## src/rtl/zl_ts_energy_dispersal.sv

```systemverilog
// DVB-S transport multiplex adaptation / energy dispersal: TX scrambles, RX descrambles, with sync-lock tracking.
// Define ZL_ED_STATS_EN to add the saturating grp_count / err_count statistics ports.
`timescale 1ns/1ps
module zl_ts_energy_dispersal #(
    parameter int          PACKET_LEN  = 188,
    parameter int          GROUP_LEN   = 8,
    parameter logic [7:0]  SYNC_BYTE   = 8'h47,
    parameter int          LOSS_THRESH = 3,
    parameter logic [14:0] LFSR_INIT   = 15'b100101010000000
) (
    input  logic       clk,
    input  logic       rst,
    input  logic       mode_rx,
    input  logic       data_in_req,
    output logic       data_in_ack,
    input  logic [7:0] data_in,
    output logic       data_out_req,
    input  logic       data_out_ack,
    output logic [7:0] data_out,
    output logic       data_out_sog,
    output logic       locked,
    output logic       sync_err
`ifdef ZL_ED_STATS_EN
    ,
    output logic [15:0] grp_count,
    output logic [15:0] err_count
`endif
);

    localparam int BW = $clog2(PACKET_LEN);
    localparam int PW = (GROUP_LEN > 1) ? $clog2(GROUP_LEN) : 1;
    localparam int EW = $clog2(LOSS_THRESH + 1);

    typedef enum logic [1:0] {SEARCH, GSYNC, PSYNC, DATA} state_t;

    state_t      state, next_state;
    logic [BW-1:0] byte_cnt;
    logic [PW-1:0] pkt_cnt;
    logic [EW-1:0] err_cnt;
    logic [14:0] lfsr, lfsr_step;
    logic [7:0]  prbs;
    logic        mode_lat;
    logic [7:0]  gs_search, gs_lat;
    logic        drop, xfer, bad_gsync, bad_psync, loss, last_byte, last_pkt, group_done;

    // Eight shifts of 1+x^14+x^15 per byte; the feedback bit is the PRBS output, MSB first.
    always_comb begin
        lfsr_step = lfsr;
        prbs      = '0;
        for (int i = 0; i < 8; i++) begin
            prbs      = {prbs[6:0], lfsr_step[1] ^ lfsr_step[0]};
            lfsr_step = {lfsr_step[1] ^ lfsr_step[0], lfsr_step[14:1]};
        end
    end

    assign gs_search  = mode_rx  ? ~SYNC_BYTE : SYNC_BYTE;
    assign gs_lat     = mode_lat ? ~SYNC_BYTE : SYNC_BYTE;
    assign drop       = (state == SEARCH) && (data_in != gs_search);
    assign xfer       = data_in_req && data_out_ack && !drop;
    assign bad_gsync  = (state == GSYNC) && (data_in != gs_lat);
    assign bad_psync  = (state == PSYNC) && (data_in != SYNC_BYTE);
    assign loss       = bad_gsync && (err_cnt == EW'(LOSS_THRESH - 1));
    assign last_byte  = byte_cnt == BW'(PACKET_LEN - 1);
    assign last_pkt   = pkt_cnt == PW'(GROUP_LEN - 1);
    assign group_done = xfer && (state == DATA) && last_byte && last_pkt;

    always_ff @(posedge clk) begin
        if (rst) state <= SEARCH;
        else     state <= next_state;
    end

    always_comb begin
        next_state = state;
        if (xfer) begin
            case (state)
                SEARCH: next_state = DATA;
                GSYNC:  next_state = loss ? SEARCH : DATA;
                PSYNC:  next_state = DATA;
                DATA:   if (last_byte) next_state = last_pkt ? GSYNC : PSYNC;
                default: next_state = SEARCH;
            endcase
        end
    end

    // Dropped bytes in SEARCH are acked without waiting for the sink.
    always_comb begin
        data_out     = data_in;
        data_out_sog = 1'b0;
        data_out_req = data_in_req;
        data_in_ack  = data_in_req && data_out_ack;
        case (state)
            SEARCH: begin
                data_out     = ~data_in;
                data_out_sog = !drop;
                if (drop) begin
                    data_out_req = 1'b0;
                    data_in_ack  = data_in_req;
                end
            end
            GSYNC: begin
                data_out     = ~data_in;
                data_out_sog = 1'b1;
            end
            PSYNC:   data_out = data_in;
            DATA:    data_out = data_in ^ prbs;
            default: data_out = data_in;
        endcase
    end

    always_ff @(posedge clk) begin
        if (rst) begin
            byte_cnt <= '0;
            pkt_cnt  <= '0;
            err_cnt  <= '0;
            lfsr     <= LFSR_INIT;
            mode_lat <= 1'b0;
            locked   <= 1'b0;
            sync_err <= 1'b0;
        end else begin
            sync_err <= xfer && (bad_gsync || bad_psync);
            if (xfer) begin
                case (state)
                    SEARCH: begin
                        mode_lat <= mode_rx;
                        byte_cnt <= BW'(1);
                        pkt_cnt  <= '0;
                        locked   <= 1'b1;
                    end
                    GSYNC: begin
                        byte_cnt <= BW'(1);
                        if (loss) begin
                            err_cnt <= '0;
                            locked  <= 1'b0;
                            lfsr    <= LFSR_INIT;
                        end else if (bad_gsync) begin
                            err_cnt <= err_cnt + EW'(1);
                        end else begin
                            err_cnt <= '0;
                        end
                    end
                    PSYNC: begin
                        byte_cnt <= BW'(1);
                        lfsr     <= lfsr_step;
                    end
                    DATA: begin
                        if (last_byte) begin
                            byte_cnt <= '0;
                            if (last_pkt) begin
                                pkt_cnt <= '0;
                                lfsr    <= LFSR_INIT;
                            end else begin
                                pkt_cnt <= pkt_cnt + PW'(1);
                                lfsr    <= lfsr_step;
                            end
                        end else begin
                            byte_cnt <= byte_cnt + BW'(1);
                            lfsr     <= lfsr_step;
                        end
                    end
                    default: byte_cnt <= '0;
                endcase
            end
        end
    end

`ifdef ZL_ED_STATS_EN
    always_ff @(posedge clk) begin
        if (rst) begin
            grp_count <= '0;
            err_count <= '0;
        end else begin
            if (group_done && grp_count != 16'hFFFF)
                grp_count <= grp_count + 16'd1;
            if (xfer && (bad_gsync || bad_psync) && err_count != 16'hFFFF)
                err_count <= err_count + 16'd1;
        end
    end
`endif

endmodule

```

## config.mk

```make
export PLATFORM = asap7
export DESIGN_NAME = zl_ts_energy_dispersal
export DESIGN_NICKNAME = d
export VERILOG_FILES = /design/src/rtl/zl_ts_energy_dispersal.sv
export SDC_FILE = /design/constraint.sdc
export NUM_CORES = 1
export LEC_CHECK = 0
export BUFFER_PORTS_ARGS = -buffer_cell BUFx4_ASAP7_75t_R
export CAP_MARGIN = 0
export CORE_MARGIN = 1
export CORE_UTILIZATION = 25
export CORNER = TC
export DETAILED_ROUTE_END_ITERATION = 8
export PLACE_DENSITY = 0.53
export SYNTH_ARGS = -nofsm -noshare
export SYNTH_HDL_FRONTEND = slang
export SYNTH_SLANG_ARGS = --single-unit
```

## constraint.sdc

```tcl
# times in ps, capacitances in fF
create_clock -name clk -period 750 [get_ports clk]
set_input_delay 75 -clock clk [delete_from_list [all_inputs] [get_ports clk]]
set_output_delay 75 -clock clk [all_outputs]
set_load 3 [all_outputs]
```

==> impl_metrics.tcl, run 1 <==
set metrics [dict create \
    status "finished clean" \
    synth_top_area_share_pct 30.7 \
    cts_tree "done" \
    nets 281 \
    setup-violations-final 0 \
    vias 2249 \
    io_buffers 25 \
    cts_made_buffers 5 \
    start_kind "flip-flop" \
    sequentialPowerShare_pct 41.9 \
    drc 0 \
    gp_congestion 0.536 \
    fp.coreArea_um2 123 \
    grt_max_degree 33 \
    internal_power_w 0.0000982 \
    finalHoldViolations 0 \
    relSlewSlack_pct 31.2 \
    clkSinkCount 33 \
    pin_count 26 \
    antennaDiodeCount 0 \
    dp_hpwl_um 442 \
    worst_setup_path_end_kind "output port" \
    critical_path_class "reg2out" \
    dieArea_um2 174 \
    rsz0062_at_grt "no" \
    hold_class "reg2reg" \
    p_per_area_nw_per_um2 3570 \
    grt_pass1_wl_um 998 \
    finalCriticalPeriod_ps 457 \
    synthFlopType "DFFHQNx1" \
    clock.fmax_mhz 2190 \
    syn_area_per_cell_um2 0.124 \
    drt-vias-per-instance 6.41 \
    area_delta_synth_final_pct 15.6 \
    synthCells 252 \
    cts_setup_buffers 0 \
    use_m2_pct 10.4 \
    grt.total_usage_pct 4.35 \
    comb_power_share_pct 14.6 \
    worst_ir_drop_vdd_uv 2540 \
    ys.warnings.count 1 \
    async_flop_share_pct 0 \
    cts_root_buf "BUFx4" \
    syn_nets 265 \
    clock_latency_ps 56 \
    ys_seq_area_share_pct 30.7 \
    drive_gt1_share_pct 37.5 \
    synth.largest_area_cell "DFFHQNx1" \
    fin_crit_sh_pct 60.9 \
    die_w_um 13.2 \
    ys_seq_elements 33 \
    skew_ps 3.18 \
    wirelength_um 620 \
    cts_resized 0 \
    dr.pass1.iters 3 \
    postCtsHoldBufs 0 \
    clock_power_share_pct 43.5 \
    p_sw_w 0.0000310 \
    drt-wirelength-per-cell_um 1.77 \
    drv_slew 0 \
    synth_area_um2 31.3 \
    critPathMaxFanout 32 \
    tightest_slew_ps 220 \
    overflow 0 \
    synth.distinct_cells 34 \
    cp.required_ps 675 \
    p_leak_nw 33.6 \
    drv_cap 0 \
    clk_pin_slew_worst_paths_ps 24 \
    m3_usage_pct 8.06 \
    grt_pass1_vias 2046 \
    top_usage_layer "M2" \
    utilization_pct 29.4 \
    cts-htree-levels 2 \
    initial_core_util_pct 25.4 \
    num_rows 41 \
    drt_iter0_markers 25 \
    die_h_um 13.2 \
    tns_ps 0 \
    cp_data_arrival_time_ps 382 \
    use_m4_pct 1.20 \
    ant_nets 0 \
    cts_buffer_depth 2 \
    synth.area.top_cells "DFFHQNx1, NAND2x1, OAI21x1" \
    p_sw_share_pct 24.0 \
]
==> final timing paths <==
kind | startpoint | end | slack (ps) | cells past startpoint
max reg2reg | state[1] | lfsr[9] | 332 | 5
max | state[1] | data_in_ack | 293 | 6
min reg2reg | lfsr[12] | lfsr[12] | 65 | 2
min | lfsr[12] | lfsr[12] | 65 | 2
==> through the flow <==
| step | setup slack (ps) | hold WS [ps] | std cells | instance area, µm² | power (W) |
|---|---|---|---|---|---|
| final | 293 | 65.0 | 351 | 36.2 | 0.000129 |
| after CTS | 291 | 65.1 | 351 | 36.2 | 0.000130 |
| after global placement | 338 | 65.2 | 343 | 34.9 | 0.0000753 |
| after floorplan | 451 | 61.5 | 252 | 31.3 | 0.0000702 |
| after global routing | 279 | 66.3 | 351 | 36.2 | 0.000132 |
| after detailed placement | 329 | 65.3 | 343 | 34.9 | 0.0000753 |
==> sequential cells by signal (all words and copies together) (netlist names) <==
register	flops
byte_cnt	8
state	2
pkt_cnt	3
lfsr	15
mode_lat	1
locked	1
sync_err	1
err_cnt	2
==> worst max-delay path, stage by stage (launching register included) <==
cell,delay [ps]
DFFHQNx1,147
AND3x1,48
INVx1,11
AO21x2,35
NAND2x1,27
OA21x2,28
BUFx4,26
==> layer usage <==
metal  vias up  wire length, µm  share of wire [%]
M7           -                0                  0
M6           0                0                  0
M5           0               18                2.9
M4          17               39                6.3
M3         100              293                 47
M2        1209              268                 43
M1         923                -                  -
==> cell families after synthesis <==
group	after synthesis	synth area share [%]
simple gates	106	33.2
compound gates	54	19.2
buf+inv	42	8.24
flops	33	30.7
xor+xnor	17	8.70
==> cells in the final DEF, fill, tap and decap left out, drive strengths merged, types with 7 or more instances in the layout <==
| master | count |
|---|---|
| INV | 26 |
| AND4 | 15 |
| XOR2 | 8 |
| BUF | 33 |
| AO21 | 13 |
| NAND2 | 24 |
| OR5 | 9 |
| DFFHQN | 33 |
| OR4 | 12 |
| XNOR2 | 9 |
| NOR2 | 7 |
| OAI21 | 14 |
| OA21 | 13 |
| OR2 | 15 |
| AND3 | 7 |
==> synthesized netlist by cell type, types with 5 or more instances <==
| cell type | count |
|---|---|
| AND2x2 | 5 |
| AND3x1 | 6 |
| AND4x1 | 8 |
| AND4x2 | 7 |
| AND5x1 | 5 |
| AO21x1 | 11 |
| BUFx2 | 11 |
| DFFHQNx1 | 33 |
| INVx1 | 24 |
| NAND2x1 | 23 |
| NOR2x1 | 7 |
| OA21x2 | 13 |
| OAI21x1 | 14 |
| OR2x2 | 15 |
| OR3x1 | 5 |
| OR4x1 | 12 |
| OR5x1 | 9 |
| XNOR2x2 | 9 |
| XOR2x2 | 8 |
==> power groups by stage <==
stage	Clock (W)	Sequential, W	Combinational (W)
finish	0.0000562	0.0000541	0.0000189
global route	0.0000586	0.0000541	0.0000197
CTS	0.0000570	0.0000541	0.0000191
detailed placement	0	0.0000563	0.0000190
global placement	0	0.0000563	0.0000191
floorplan	0	0.0000552	0.0000150
==> final cells by class <==
type	instances	area, µm²
Sequential cell	33	9.62
Timing Repair Buffer	25	2.55
Fill cell	553	86.9
Tap cell	82	2.39
Inverter	26	1.17
Clock buffer	8	1.36
Multi-Input combinational cell	177	19.1
Power figures use the tool's default switching activity.
==> run 2, diff against run 1 <==
--- a/config.mk
+++ b/config.mk
@@ -5,13 +5,14 @@
 export SDC_FILE = /design/constraint.sdc
 export NUM_CORES = 1
 export LEC_CHECK = 0
+export ABC_AREA = 1
 export BUFFER_PORTS_ARGS = -buffer_cell BUFx4_ASAP7_75t_R
 export CAP_MARGIN = 0
 export CORE_MARGIN = 1
 export CORE_UTILIZATION = 25
 export CORNER = TC
 export DETAILED_ROUTE_END_ITERATION = 8
-export PLACE_DENSITY = 0.53
+export PLACE_DENSITY = 0.52
 export SYNTH_ARGS = -nofsm -noshare
 export SYNTH_HDL_FRONTEND = slang
 export SYNTH_SLANG_ARGS = --single-unit
==> constraint.sdc (replaced) <==
# times in ps, capacitances in fF
create_clock -name clk -period 450 [get_ports clk]
set_input_delay 45 -clock clk [delete_from_list [all_inputs] [get_ports clk]]
set_output_delay 45 -clock clk [all_outputs]
set_load 3 [all_outputs]
==> impl_metrics.tcl, run 2 <==
set metrics [dict create \
    clock_power_share_pct 40.5 \
    cts_tree "done" \
    synthFlopType "DFFHQNx1" \
    largest_register "lfsr" \
    p_sw_w 0.0000492 \
    clkSinkCount 33 \
    relSlewSlack_pct 65.1 \
    drt_iter0_markers 26 \
    clock_latency_ps 56 \
    critical_path_class "reg2out" \
    rsz0062_at_grt "no" \
    drt-vias-per-instance 5.78 \
    finalNonFillerCells 448 \
    tightest_slew_ps 112 \
    grt_pass1_vias 2471 \
    yosys.cell_count.top_type "NAND2x1" \
    num_rows 46 \
    area_delta_synth_final_pct 12.3 \
    cts-htree-levels 2 \
    grt_pass1_wl_mm 1.18 \
    overflow 0 \
    route.m3.wl_um 352 \
    pin_count 26 \
    postCtsHoldBufs 0 \
    cts_resized 0 \
    tns_ps 0 \
    largestRegisters "lfsr: 15 flops, byte_cnt: 8 flops, pkt_cnt: 3 flops" \
    p_leak_nw 39.3 \
    drive_gt1_share_pct 27.2 \
    p_per_area_nw_per_um2 4380 \
    internal_power_w 0.000149 \
    cts_setup_buffers 0 \
    dp_cells 440 \
    synth.largest_area_cell "DFFHQNx1" \
    vias 2589 \
    initial_core_util_pct 25.7 \
    drc 0 \
    synth_area_um2 40.4 \
    skew_ps 2.63 \
    worst_ir_drop_vdd_uv 1610 \
    design_power_total_w 0.000198 \
    dp_hpwl_um 564 \
    ys_top_cells_by_count "NAND2x1, INVx1, AOI21x1, NOR2x1, DFFHQNx1" \
    wirelength_um 717 \
    m4WireLength_um 33 \
    fin_crit_sh_pct 90.8 \
    synth.distinct_cells 23 \
    drv_slew 0 \
    top_layer_used "M5" \
    status "finished clean" \
    final_common_cell "NAND2x1" \
    cts_made_buffers 5 \
    ys_seq_elements 33 \
    dieArea_um2 216 \
    nets 368 \
    setup-violations-final 0 \
    ant_nets 0 \
    clk_pin_slew_worst_paths_ps 23 \
    cp.required_ps 405 \
    ys.warnings.count 1 \
    gp_congestion 0.512 \
    critPathMaxFanout 15 \
    postLayoutCellArea_um2 45.4 \
    cts_buffer_depth 2 \
    finalCriticalPeriod_ps 409 \
    m2_length_um 308 \
    finalHoldViolations 0 \
    syn_nets 350 \
    grt_max_degree 29 \
    hold_class "in2reg" \
    comb_power_share_pct 16.0 \
    io_buffers 25 \
    antennaDiodeCount 0 \
    syn_area_per_cell_um2 0.120 \
    cp_data_arrival_time_ps 364 \
    drt-wirelength-per-cell_um 1.60 \
    largest_reg_flops 15 \
    mostFrequentLayoutCells "NAND2x1, INVx1, AOI21x1" \
    grt.total_usage_pct 4.26 \
    final.fill_count 758 \
    fp.coreArea_um2 157 \
    cts_root_buf "BUFx4" \
    sequentialPowerShare_pct 43.6 \
    ys_seq_area_share_pct 23.8 \
    worst_setup_path_end_kind "output port" \
    dpl-instance-area_um2 44.2 \
    synth_top_area_share_pct 23.8 \
    synth.area.top_cells "DFFHQNx1, AOI21x1, NAND2x1" \
    synthCells 337 \
    clock.fmax_mhz 2450 \
    drv_cap 0 \
    async_flop_share_pct 0 \
    die_w_um 14.7 \
    p_sw_share_pct 24.8 \
    dr.pass1.iters 2 \
    start_kind "flip-flop" \
    die_h_um 14.7 \
]
==> run 2: cell types whose count changed after synthesis, moves of 8 or more <==
cell / previous run / this run
AND4x1: 8 / 0
AOI21x1: 4 / 36
INVx1: 24 / 44
NAND2x1: 23 / 46
NOR2x1: 7 / 34
OAI21x1: 14 / 23
OR2x2: 15 / 0
OR4x1: 12 / 0
OR5x1: 9 / 0
XNOR2x2: 9 / 19
XOR2x2: 8 / 20
==> run 2: worst max-delay path: stages (launching register included) <==
cell and delay [ps]:
DFFHQNx1 91, INVx1 76, OA21x2 37, OA21x2 26, NOR2x1 12, XOR2x2 37, BUFx4 25
==> run 2: final timing paths <==
path | start | slack (ps) | end | cells after the start
worst max-delay path | state[1] | 41 | data_out[3] | 6
worst min-delay path | rst | 35 | pkt_cnt[0] | 2
worst max register to register | state[1] | 116 | state[1] | 7
worst min register to register | err_cnt[0] | 59 | err_cnt[0] | 1
==> run 2: area by class of cell <==
| cell class | count | area [µm²] | area share [%] |
|---|---|---|---|
| multi-input cells | 244 | 27.3 | 60.1 |
| flip-flops and latches | 33 | 9.62 | 21.2 |
| repair buffers | 27 | 2.73 | 6.01 |
| well taps | 92 | 2.68 | 5.91 |
| inverters | 44 | 1.92 | 4.24 |
| clock buffers | 7 | 1.06 | 2.35 |
| clock inverters | 1 | 0.0729 | 0.161 |
==> run 2: routing by layer <==
metal / up-vias / track usage (%)
M5: 0 / 1.53
M6: 0 / 0
M4: 15 / 0.763
M1: 1105 / -
M7: - / 0
M3: 64 / 8.74
M2: 1405 / 9.57
==> run 2: through the flow <==
step	worst slack, ps	util (%)	hold WS, ps
6_report	41.4	28.9	34.6
4_1_cts	41.4	28.9	34.4
2_1_floorplan	144	-	56.6
5_1_grt	27.0	28.9	35.0
3_3_place_gp	107	28.2	58.1
3_5_place_dp	104	28.2	58.8
==> run 2: power groups by stage <==
stage / clock network, W / logic (W) / registers, W
6_report: 0.0000803 / 0.0000317 / 0.0000865
5_1_grt: 0.0000840 / 0.0000331 / 0.0000865
4_1_cts: 0.0000818 / 0.0000320 / 0.0000865
3_5_place_dp: 0 / 0.0000319 / 0.0000902
3_3_place_gp: 0 / 0.0000317 / 0.0000902
2_1_floorplan: 0 / 0.0000254 / 0.0000901
==> run 2: kinds of logic (layout without fill, tap and decap cells) <==
kind of cell,Yosys count,count (layout),synth area share (%)
compound gates,90,90,25.2
buf+inv,60,79,8.66
simple gates,115,115,26.8
xor+xnor,39,39,15.5
flops,33,33,23.8
==> run 3, diff against run 2 <==
--- a/config.mk
+++ b/config.mk
@@ -8,11 +8,13 @@
 export ABC_AREA = 1
 export BUFFER_PORTS_ARGS = -buffer_cell BUFx4_ASAP7_75t_R
 export CAP_MARGIN = 0
+export CELL_PAD_IN_SITES_DETAIL_PLACEMENT = 0
+export CELL_PAD_IN_SITES_GLOBAL_PLACEMENT = 1
 export CORE_MARGIN = 1
 export CORE_UTILIZATION = 25
 export CORNER = TC
 export DETAILED_ROUTE_END_ITERATION = 8
-export PLACE_DENSITY = 0.52
+export PLACE_DENSITY = 0.6
 export SYNTH_ARGS = -nofsm -noshare
 export SYNTH_HDL_FRONTEND = slang
 export SYNTH_SLANG_ARGS = --single-unit
==> constraint.sdc (replaced) <==
# times in ps, capacitances in fF
create_clock -name clk -period 450 [get_ports clk]
set_input_delay 45 -clock clk [delete_from_list [all_inputs] [get_ports clk]]
set_output_delay 45 -clock clk [all_outputs]
set_load 2 [all_outputs]
==> impl_metrics.tcl, run 3 (synthesis gave the netlist of run 2 again) <==
set metrics [dict create \
    comb_power_share_pct 16.5 \
    drc 0 \
    skew_ps 4.25 \
    design_power_total_w 0.000188 \
    relSlewSlack_pct 64.5 \
    cts-htree-levels 2 \
    ant_nets 0 \
    critPathMaxFanout 15 \
    drive_gt1_share_pct 27.2 \
    cts_root_buf "BUFx4" \
    hp-start "rst" \
    postLayoutCellArea_um2 45.2 \
    antennaDiodeCount 0 \
    largestRegisters "lfsr: 15 flops, byte_cnt: 8 flops, pkt_cnt: 3 flops" \
    largest_register "lfsr" \
    p_sw_share_pct 24.0 \
    num_rows 46 \
    status "finished clean" \
    drv_slew 0 \
    largest_reg_flops 15 \
    drt_iter0_markers 25 \
    area_delta_synth_final_pct 11.9 \
    dieArea_um2 216 \
    finalCriticalPeriod_ps 407 \
    postCtsHoldBufs 0 \
    clkSinkCount 33 \
    crit_path_frequent_cell "OA21x2" \
    worstReg2RegStart "state[1]" \
    m3_usage_pct 8.92 \
    cts_tree "done" \
    drv_cap 0 \
    pin_count 26 \
    cts_setup_buffers 0 \
    cts_resized 0 \
    drt-vias-per-instance 5.77 \
    gp_congestion 0.517 \
    dr.pass1.iters 2 \
    io_buffers 25 \
    p_leak_nw 39.0 \
    rsz0062_at_grt "no" \
    worst_setup_path_end_kind "output port" \
    top_usage_layer "M2" \
    cp_top_family "buffers and inverters" \
    p_sw_w 0.0000451 \
    vias 2587 \
    wirelength_um 720 \
    clock_power_share_pct 37.5 \
    tns_ps 0 \
    tightest_slew_ps 114 \
    use_m2_pct 9.64 \
    setup-violations-final 0 \
    grt_pass1_vias 2596 \
    cts_buffer_depth 2 \
    cp_num_buf_inv 2 \
    use_m4_pct 1.23 \
    cts_made_buffers 5 \
    fin_crit_sh_pct 90.5 \
    dp_hpwl_um 573 \
    die_w_um 14.7 \
    finalHoldViolations 0 \
    critical_path_class "reg2out" \
    die_h_um 14.7 \
    crit_slowest_cell "DFFHQNx1" \
    worst_ir_drop_vdd_uv 1250 \
    clock.fmax_mhz 2450 \
    p_per_area_nw_per_um2 4160 \
    dpl-instance-area_um2 44.2 \
    initial_core_util_pct 25.7 \
    mostFrequentLayoutCells "NAND2x1, INVx1, AOI21x1" \
    internal_power_w 0.000143 \
    hold_class "in2reg" \
    cp_data_arrival_time_ps 362 \
    cp.required_ps 405 \
    overflow 0 \
    final_common_cell "NAND2x1" \
    clk_pin_slew_worst_paths_ps 23 \
    grt.total_usage_pct 4.38 \
    sequentialPowerShare_pct 46.0 \
    fp.coreArea_um2 157 \
    grt_pass1_wl_mm 1.20 \
    nets 368 \
    clock_latency_ps 56 \
    grt_max_degree 29 \
    startpoint "state[1]" \
    final.fill_count 750 \
    drt-wirelength-per-cell_um 1.61 \
    path_cells "INVx1, OA21x2, OA21x2, NOR2x1, XOR2x2, BUFx4" \
    start_kind "flip-flop" \
    critPathMaxStageDelay_ps 92 \
]
==> run 3: cell types whose count changed in the layout (fill, tap and decap cells not counted) <==
cell / change
BUFx10: +2
BUFx24: -1
BUFx4f: -1
INVx3: -1
BUFx2: +1
==> run 3: routing by layer <==
layer	part of all wire [%]	routed length, µm
M2	44	314
M3	49	351
M4	4.9	35
M5	2.6	19
M6	0	0
M7	0	0
==> run 3: path summary, 6_finish.rpt <==
kind                      end  slack [ps]  cells past startpoint
setup / recovery  data_out[5]          43                      6
hold / removal        lfsr[2]          36                      2
setup reg to reg  byte_cnt[3]         114                      7
hold reg to reg    err_cnt[0]          59                      1
==> run 3: power by group through the flow <==
stage	Combinational (W)	Sequential, W	Clock, W
floorplan	0.0000248	0.0000901	0
global placement	0.0000312	0.0000902	0
detailed placement	0.0000314	0.0000902	0
CTS	0.0000315	0.0000866	0.0000726
global route	0.0000325	0.0000865	0.0000752
finish	0.0000311	0.0000866	0.0000705
==> run 3: layout make-up <==
type,instances,area [µm²],share of cell area (%)
timing repair buffer,27,2.73,6.03
tap,92,2.68,5.93
clock buffer,8,0.991,2.19
multi-input combinational,244,27.3,60.3
inverter,44,1.92,4.26
sequential,33,9.62,21.3
==> run 3: per-stage QoR <==
stage                     setup WS, ps  util (%)  hold WS (ps)  instances
final                             42.6      28.8          36.4        448
after floorplan                    144         -          56.6        337
after global placement             106      28.2          58.0        440
after global routing              23.2      28.8          35.7        448
after detailed placement           105      28.2          58.6        440
after CTS                         39.9      28.8          35.2        448
